--- config.mk ---
export PLATFORM = ihp-sg13g2
export DESIGN_NAME = neurotransmitter_channel
export DESIGN_NICKNAME = d
export VERILOG_FILES = /design/src/rtl/nt_pkg.sv /design/src/rtl/nt_decay_timer.sv /design/src/rtl/neurotransmitter_channel.sv
export SDC_FILE = /design/constraint.sdc
export NUM_CORES = 1
export LEC_CHECK = 0
export BUFFER_PORTS_ARGS = -buffer_cell sg13g2_buf_4
export CORE_MARGIN = 25
export CORE_UTILIZATION = 30
export DETAILED_ROUTE_END_ITERATION = 7
export PLACE_DENSITY = 0.51
export SETUP_SLACK_MARGIN = 0.4
export SYNTH_ARGS = -nofsm -noshare
export SYNTH_HDL_FRONTEND = slang
export SYNTH_SLANG_ARGS = --single-unit
--- constraint.sdc ---
create_clock -name clk -period 1.6 [get_ports clk]
set_clock_uncertainty 0.15 [all_clocks]
set_input_delay 0.48 -clock clk [delete_from_list [all_inputs] [get_ports clk]]
set_output_delay 0.48 -clock clk [all_outputs]
set_load 0.1 [all_outputs]
--- src/rtl/nt_pkg.sv ---
// Shared types and helpers for the neurotransmitter resource channel.
// Holds the request decode enum and the saturating add/subtract used for every value update.
package nt_pkg;

   typedef enum logic [2:0] {
      OP_IDLE,
      OP_INC,
      OP_DEC,
      OP_CONFLICT,
      OP_SET,
      OP_HOLD
   } nt_op_e;

   // dir=1 adds and clamps at 2^n-1; dir=0 subtracts and clamps at 0 (n must be < 32).
   function automatic logic [31:0] sat_add_sub(input logic [31:0] value,
                                               input logic [31:0] step,
                                               input logic        dir,
                                               input int unsigned n);
      logic [31:0] max_val;
      logic [32:0] sum;
      logic [31:0] result;
      max_val = (32'd1 << n) - 32'd1;
      sum     = {1'b0, value} + {1'b0, step};
      if (dir) begin
         result = (sum > {1'b0, max_val}) ? max_val : sum[31:0];
      end else begin
         result = (step > value) ? 32'd0 : (value - step);
      end
      return result;
   endfunction

endpackage

--- src/rtl/nt_decay_timer.sv ---
// Idle-cycle counter that pulses tick once every DECAY_PERIOD idle cycles.
// Activity clears it; cycles that are neither idle nor active (hold) leave it frozen.
module nt_decay_timer #(
   parameter int DECAY_PERIOD = 16
) (
   input  logic clk,
   input  logic rst_n,
   input  logic clear,
   input  logic enable,
   output logic tick
);
   import nt_pkg::*;

   localparam int CW = (DECAY_PERIOD > 0) ? $clog2(DECAY_PERIOD + 1) : 1;

   logic [CW-1:0] cnt_reg;

   generate
      if (DECAY_PERIOD > 0) begin : g_decay
         assign tick = enable && (cnt_reg == CW'(DECAY_PERIOD - 1));
      end else begin : g_no_decay
         assign tick = 1'b0;
      end
   endgenerate

   always_ff @(posedge clk or negedge rst_n) begin
      if (!rst_n) begin
         cnt_reg <= '0;
      end else if (clear || tick) begin
         cnt_reg <= '0;
      end else if (enable && (DECAY_PERIOD > 0)) begin
         cnt_reg <= cnt_reg + 1'b1;
      end
   end

endmodule

--- src/rtl/neurotransmitter_channel.sv ---
// One transmitter's resource level: inc/dec/fast requests from a regulator, idle decay toward
// rest, habituation that halves the inc rate under sustained excitation, and a freeze input.
module neurotransmitter_channel #(
   parameter int N            = 7,
   parameter int LEVEL_BITS   = 2,
   parameter int DEFAULT_VAL  = 96,
   parameter int SET_VAL      = 64,
   parameter int FAST_STEP    = 3,
   parameter int DECAY_PERIOD = 16,
   parameter int HAB_CYCLES   = 8
) (
   input  logic                  clk,
   input  logic                  rst_n,
   input  logic                  inc,
   input  logic                  dec,
   input  logic                  fast,
   input  logic                  setval,
   input  logic                  hold,
   output logic [N-1:0]          value,
   output logic [LEVEL_BITS-1:0] level,
   output logic                  at_max,
   output logic                  at_min,
   output logic                  habituated
);
   import nt_pkg::*;

   localparam int SW = (HAB_CYCLES > 0) ? $clog2(HAB_CYCLES + 1) : 1;

   nt_op_e        op;
   logic [N-1:0]  value_reg, value_next;
   logic [SW-1:0] streak_reg, streak_next;
   logic          phase_reg, phase_next;
   logic          decay_tick;
   logic [31:0]   step;
   logic [31:0]   step_res;
   logic [31:0]   decay_res;
   logic          unused_hi_bits;

   always_comb begin
      op = OP_IDLE;
      if (setval)          op = OP_SET;
      else if (hold)       op = OP_HOLD;
      else if (inc && dec) op = OP_CONFLICT;
      else if (inc)        op = OP_INC;
      else if (dec)        op = OP_DEC;
   end

   nt_decay_timer #(
      .DECAY_PERIOD(DECAY_PERIOD)
   ) u_decay_timer (
      .clk   (clk),
      .rst_n (rst_n),
      .clear ((op != OP_IDLE) && (op != OP_HOLD)),
      .enable(op == OP_IDLE),
      .tick  (decay_tick)
   );

   assign step      = fast ? 32'(FAST_STEP) : 32'd1;
   assign step_res  = sat_add_sub(32'(value_reg), step, op == OP_INC, N);
   // Decay step is zero once at rest, so the value settles instead of oscillating.
   assign decay_res = sat_add_sub(32'(value_reg),
                                  (32'(value_reg) == 32'(DEFAULT_VAL)) ? 32'd0 : 32'd1,
                                  32'(value_reg) < 32'(DEFAULT_VAL), N);
   assign unused_hi_bits = ^{step_res[31:N], decay_res[31:N]};

   assign habituated = (HAB_CYCLES > 0) && (streak_reg == SW'(HAB_CYCLES));

   always_comb begin
      value_next  = value_reg;
      streak_next = streak_reg;
      phase_next  = phase_reg;
      case (op)
         OP_SET: begin
            value_next  = N'(SET_VAL);
            streak_next = '0;
            phase_next  = 1'b0;
         end
         OP_HOLD: ;
         OP_CONFLICT: streak_next = '0;
         OP_INC: begin
            // Once habituated only every other inc cycle lands.
            if (!habituated || phase_reg) value_next = step_res[N-1:0];
            phase_next = ~phase_reg;
            if (streak_reg != SW'(HAB_CYCLES)) streak_next = streak_reg + 1'b1;
         end
         OP_DEC: begin
            value_next  = step_res[N-1:0];
            streak_next = '0;
            phase_next  = 1'b0;
         end
         OP_IDLE: begin
            streak_next = '0;
            phase_next  = 1'b0;
            if (decay_tick) value_next = decay_res[N-1:0];
         end
         default: ;
      endcase
   end

   always_ff @(posedge clk or negedge rst_n) begin
      if (!rst_n) begin
         value_reg  <= N'(DEFAULT_VAL);
         streak_reg <= '0;
         phase_reg  <= 1'b0;
      end else begin
         value_reg  <= value_next;
         streak_reg <= streak_next;
         phase_reg  <= phase_next;
      end
   end

   assign value  = value_reg;
   assign level  = value_reg[N-1 -: LEVEL_BITS];
   assign at_max = &value_reg;
   assign at_min = ~|value_reg;

endmodule

==> results of run 1 <==
==> cells in the mapped netlist, drive strengths merged <==
cell type   n  area (um2)
a21o        8         103
a21oi      10        90.7
a221oi     10         145
a22oi       7        75.9
and2        6        54.4
and3        3        38.1
buf        15         185
dfrbpq     17         833
inv         7        38.1
mux2        2        36.3
nand2      20         149
nand2b      2        18.1
nand3       7        63.5
nand3b      1        12.7
nand4       5        54.4
nor2       14         112
nor2b       7        70.8
nor3       12         123
nor4        8        98.0
o21ai      15         136
or2         6        54.4
or3         4        50.8
or4         1        14.5
xnor2       2        29.0
xor2        4        58.1
==> cells by family after synthesis <==
logic type	share of synthesized area, %
AND/OR/NAND/NOR	34.6
AO/OA/AOI/OAI	20.8
buffers and inverters	8.44
flip-flops	31.5
XOR/XNOR	3.29
multiplexers	1.37
==> layer usage <==
layer   global-route usage [%]  wire length (um)
Metal5                       0                10
Metal4                   0.481               351
Metal3                    7.53              3070
Metal2                    11.4              3610
==> per-stage QoR <==
stage | power [uW] | area, um2 | hold slack, ns
after floorplan | 839 | 2760 | 0.108
after global placement | 906 | 2970 | 0.120
after detailed placement | 903 | 2970 | 0.121
after CTS | 1250 | 3730 | 0.134
after global routing | 1370 | 4050 | 0.141
final | 1310 | 4050 | 0.130
==> worst max-delay path, cell delays in order, from the launching register on <==
cell	delay [ns]
dfrbpq_2	0.21
buf_1	0.10
and2_2	0.13
nand2_2	0.06
nor2b_2	0.07
buf_8	0.12
==> power by group <==
part | switching, uW | total, uW | internal, uW
Clock | 122 | 243 | 121
Sequential | 16.6 | 616 | 600
Combinational | 233 | 456 | 223
==> cell type report <==
class | count | area, um2
Sequential cell | 17 | 856
Clock buffer | 5 | 72.6
Inverter | 7 | 49.0
Fill cell | 506 | 4400
Multi-Input combinational cell | 154 | 1700
Clock inverter | 3 | 16.3
Timing Repair Buffer | 95 | 1360
==> timing repair <==
item                                   in CTS  in global routing
resized for setup                          60                 24
endpoints found under the hold margin       0                  0
hold buffers                                0                  0
setup buffers                              32                 19
setup endpoints to repair                  26                 24
pin swaps                                  16                 22
==> worst paths after layout <==
| path | start | to | depth (start not counted) |
|---|---|---|---|
| worst max-delay path | value[3]$_DFFE_PN0P_ | at_max | 5 |
| worst min-delay path | u_decay_timer.cnt_reg[4]$_DFFE_PN0P_ | u_decay_timer.cnt_reg[4]$_DFFE_PN0P_ | 1 |
| worst max register to register | value[3]$_DFFE_PN0P_ | value[1]$_DFFE_PN0P_ | 8 |
| worst min register to register | u_decay_timer.cnt_reg[4]$_DFFE_PN0P_ | u_decay_timer.cnt_reg[4]$_DFFE_PN0P_ | 1 |
| max in group asynchronous | rst_n | u_decay_timer.cnt_reg[2]$_DFFE_PN0P_ | 2 |
| min in group asynchronous | rst_n | u_decay_timer.cnt_reg[0]$_DFFE_PN0P_ | 1 |
==> run_results.csv, run 1 <==
group,metric,value,unit
layout,drive_above_1_share,34.5,%
sta,setup_violations,0,
floorplanning,die-area,20700,um2
clock_tree,clock_path_buffers,2,
grt,grt_pass1_vias,1750,
power,powerDensity,325,nW/um2
floorplanning,rows,24,
layout,layout_common_cells,"buf_1, buf_8, nand2_1",
layout,instances_no_fill,281,
clock_tree,cts_root_buf,"buf_4",
setup_path,cp-end-kind,"primary output",
sta,grt_setup_unrepaired,"yes",
power,peakVddDrop,2.06,mV
clock_tree,cts-htree-levels,2,
route,first_iter_violations,116,
sta,drv_fanout,0,
synthesis,ys_seq_area_share,31.5,%
min_path,min_path_type,"reg -> reg",
setup_path,arrival,0.89,ns
setup_path,crit_fanout,3,
synthesis,synth-seq-cells,17,
grt,grt_use_total,4.72,%
sta,tightest_slew,0.274,ns
floorplanning,io_pins,19,
synthesis,postSynthCellCount,193,
place,portBuffers,18,
run,cap_violations,0,
sta,finalCritPeriodShare,94.9,%
synthesis,synth_area,2650,um2
place,dp_hpwl,4.68,mm
setup_path,critPathKind,"reg -> out",
sta,fin_crit,1.52,ns
setup_path,crit_required,0.97,ns
layout,fin_util,48.0,%
layout,layout_commonest_cell,"buf_1",
place,dp_slack,0.0209,ns
layout,diodes,0,
setup_path,worst_setup_path_start_kind,"flop",
sta,finalHoldViolations,0,
sta,setup_tns,0,ns
layout,nNetsFinal,287,
route,post_drt_wl_per_cell,25.1,um
floorplanning,nWellTaps,0,
place,finalWeightedCongestion,0.487,
sta,final-max-slew-violation-count,0,
sta,relSlewSlack,89.1,%
synthesis,synth_cell_types,35,
clock_tree,clock_latency,0.19,ns
clock_tree,tritoncts,"built",
power,p_leak,0.310,uW
grt,antenna_found_initial,0,
floorplanning,die_h,144,um
route,drc_errors,0,
setup_path,regToRegSetupSlack,0.12,ns
route,avgViaCountPerCell,6.31,
route,ant_nets,0,
grt,grt_max_degree,9,
layout,largest_register_ffs,7,
grt,grt_pass1_wl,10.8,mm
grt,grt_remaining_overflow,0,
route,dr.pass1.iters,4,
clock_tree,clock-sinks,17,
sta,fmax,0.659,GHz
synthesis,synthesis.nets,200,
sta,layout_setup_ws,0.0822,ns
floorplanning,coreArea,8450,um2
clock_tree,cts-buffers-inserted,5,
outcome,status,"complete, no violations",
place,dpl.cell_count,222,
route,wl,7.04,mm
floorplanning,die_x,144,um
floorplanning,start_util,31.3,%
layout,syn_to_final_growth,53.2,%
route,dr_total_vias,1774,
clock_tree,path_clk_slew,0.05,ns
synthesis,synth_area_per_cell,13.7,um2
synthesis,ys_warn_count,1,
Power figures use the tool's default switching activity.
==> inputs of run 2 (changes only) <==
--- a/config.mk
+++ b/config.mk
@@ -9,6 +9,7 @@
 export CORE_MARGIN = 25
 export CORE_UTILIZATION = 30
 export DETAILED_ROUTE_END_ITERATION = 7
+export GPL_TIMING_DRIVEN = 0
 export PLACE_DENSITY = 0.51
 export SETUP_SLACK_MARGIN = 0.4
 export SYNTH_ARGS = -nofsm -noshare
==> run_results.csv, run 2 (synthesized netlist as in run 1, its figures left out) <==
group,metric,value,unit
outcome,status,"complete, but fails checks",
outcome,violations,"setup timing",
sta,relSlewSlack,89.3,%
min_path,whs_endpoint,"u_decay_timer.cnt_reg[4]$_DFFE_PN0P_",
sta,layout_setup_ws,-0.122,ns
layout,layout_common_cells,"buf_1, buf_8, buf_16",
min_path,hold_path_depth,1,
setup_path,worst_setup_path_start_kind,"flop",
grt,grt_use_total,4.91,%
setup_path,critPathKind,"reg -> reg",
floorplanning,die_h,144,um
place,dp_hpwl,4.82,mm
route,wl,7.88,mm
clock_tree,clock_latency,0.19,ns
floorplanning,die-area,20700,um2
setup_path,regToRegSetupSlack,-0.12,ns
floorplanning,die_x,144,um
floorplanning,io_pins,19,
route,post_drt_wl_per_cell,25.8,um
layout,drive_above_1_share,37.0,%
setup_path,crit_fanout,2,
route,dr.pass1.iters,5,
floorplanning,coreArea,8450,um2
clock_tree,clock_path_buffers,2,
clock_tree,clock-sinks,17,
min_path,min_path_type,"reg -> reg",
setup_path,crit_required,1.52,ns
sta,fin_crit,1.72,ns
route,ant_nets,0,
route,first_iter_violations,92,
power,powerDensity,302,nW/um2
setup_path,reg2reg_depth,16,
floorplanning,nWellTaps,0,
place,dpl.cell_count,222,
layout,diodes,0,
power,peakVddDrop,2.37,mV
layout,fillers,482,
grt,grt_max_degree,9,
route,dr_total_vias,1909,
place,dp_slack,-0.135,ns
power,p_leak,0.282,uW
route,drc_errors,0,
sta,drv_fanout,0,
floorplanning,rows,24,
power,power,1420,uW
sta,tightest_slew,0.269,ns
sta,final-max-slew-violation-count,0,
layout,instances_no_fill,305,
setup_path,worstReg2RegEnd,"value[0]$_DFFE_PN0P_",
grt,grt_pass1_wl,11.3,mm
layout,final_area,4690,um2
place,postPlaceCellArea,3090,um2
clock_tree,cts-htree-levels,2,
place,portBuffers,17,
sta,grt_setup_unrepaired,"yes",
layout,largest_register_ffs,7,
setup_path,cp-end-kind,"flop",
clock_tree,cts-buffers-inserted,5,
clock_tree,tritoncts,"built",
sta,setup_violations,2,
min_path,min-delay-start,"u_decay_timer.cnt_reg[4]$_DFFE_PN0P_",
setup_path,r2r-start,"value[3]$_DFFE_PN0P_",
grt,grt_remaining_overflow,0,
place,finalWeightedCongestion,0.459,
sta,finalHoldViolations,0,
setup_path,arrival,1.64,ns
layout,syn_to_final_growth,77.2,%
clock_tree,cts_root_buf,"buf_4",
route,avgViaCountPerCell,6.26,
grt,grt_pass1_vias,1799,
clock_tree,path_clk_slew,0.04,ns
grt,antenna_found_initial,0,
floorplanning,start_util,31.3,%
layout,layout_commonest_cell,"buf_1",
sta,fmax,0.581,GHz
sta,finalCritPeriodShare,108,%
sta,whs,0.132,ns
run,cap_violations,0,
layout,nNetsFinal,311,
## run 2: routing by layer
layer / GRT usage, % / up-vias / wire length (um)
Metal4: 0.412 / 5 / 574
Metal5: 0 / - / 39
Metal3: 7.36 / 81 / 3180
Metal1: - / 939 / -
Metal2: 12.5 / 884 / 4090
## run 2: timing repair
action	4_1_cts	5_1_grt
setup buffers	43	32
hold buffers	0	0
endpoints found under the setup margin	33	22
gates resized for setup	78	43
pin swaps	19	31
## run 2: how the worst max path moves through the flow
stage | from | to | slack, ns | cells after the start
finish | value[3]$_DFFE_PN0P_ | value[0]$_DFFE_PN0P_ | -0.12 | 16
floorplan | value[1]$_DFFE_PN0P_ | at_max | -0.1 | 4
global route | value[3]$_DFFE_PN0P_ | value[0]$_DFFE_PN0P_ | -0.21 | 16
global placement | hold | value[4]$_DFFE_PN0P_ | 0.03 | 6
detailed placement | inc | value[4]$_DFFE_PN0P_ | -0.14 | 8
CTS | value[3]$_DFFE_PN0P_ | at_min | -0.06 | 6
## run 2: layout make-up
class	count	area [um2]	area share, %
multi-input combinational	154	1710	36.5
timing repair buffer	104	1680	35.8
sequential	17	849	18.1
buffer	15	303	6.47
clock buffer	5	72.6	1.55
inverter	7	56.2	1.20
clock inverter	3	16.3	0.348
## run 2: where the power goes
| group | internal (uW) | switching, uW | total [uW] |
|---|---|---|---|
| sequential | 599 | 14.8 | 614 |
| combinational | 307 | 259 | 566 |
| clock | 121 | 115 | 236 |
## run 2: metrics by stage
| step | util [%] | TNS, ns |
|---|---|---|
| floorplan | - | -0.158 |
| global route | 55.5 | -0.422 |
| CTS | 47.9 | -0.0738 |
| detailed placement | 36.6 | -0.439 |
| finish | 55.5 | -0.230 |
| global placement | 35.6 | 0 |
## run 2: critical path: stages (launching register included)
cell and delay (ns):
dfrbpq_2 0.19, buf_8 0.08, buf_16 0.07, nor3_2 0.08, buf_1 0.09, buf_1 0.07, buf_1 0.07, buf_1 0.07
buf_1 0.08, buf_1 0.07, buf_1 0.06, buf_1 0.07, buf_2 0.08, nand2_2 0.04, o21ai_1 0.14, a21oi_1 0.09
mux2_1 0.12
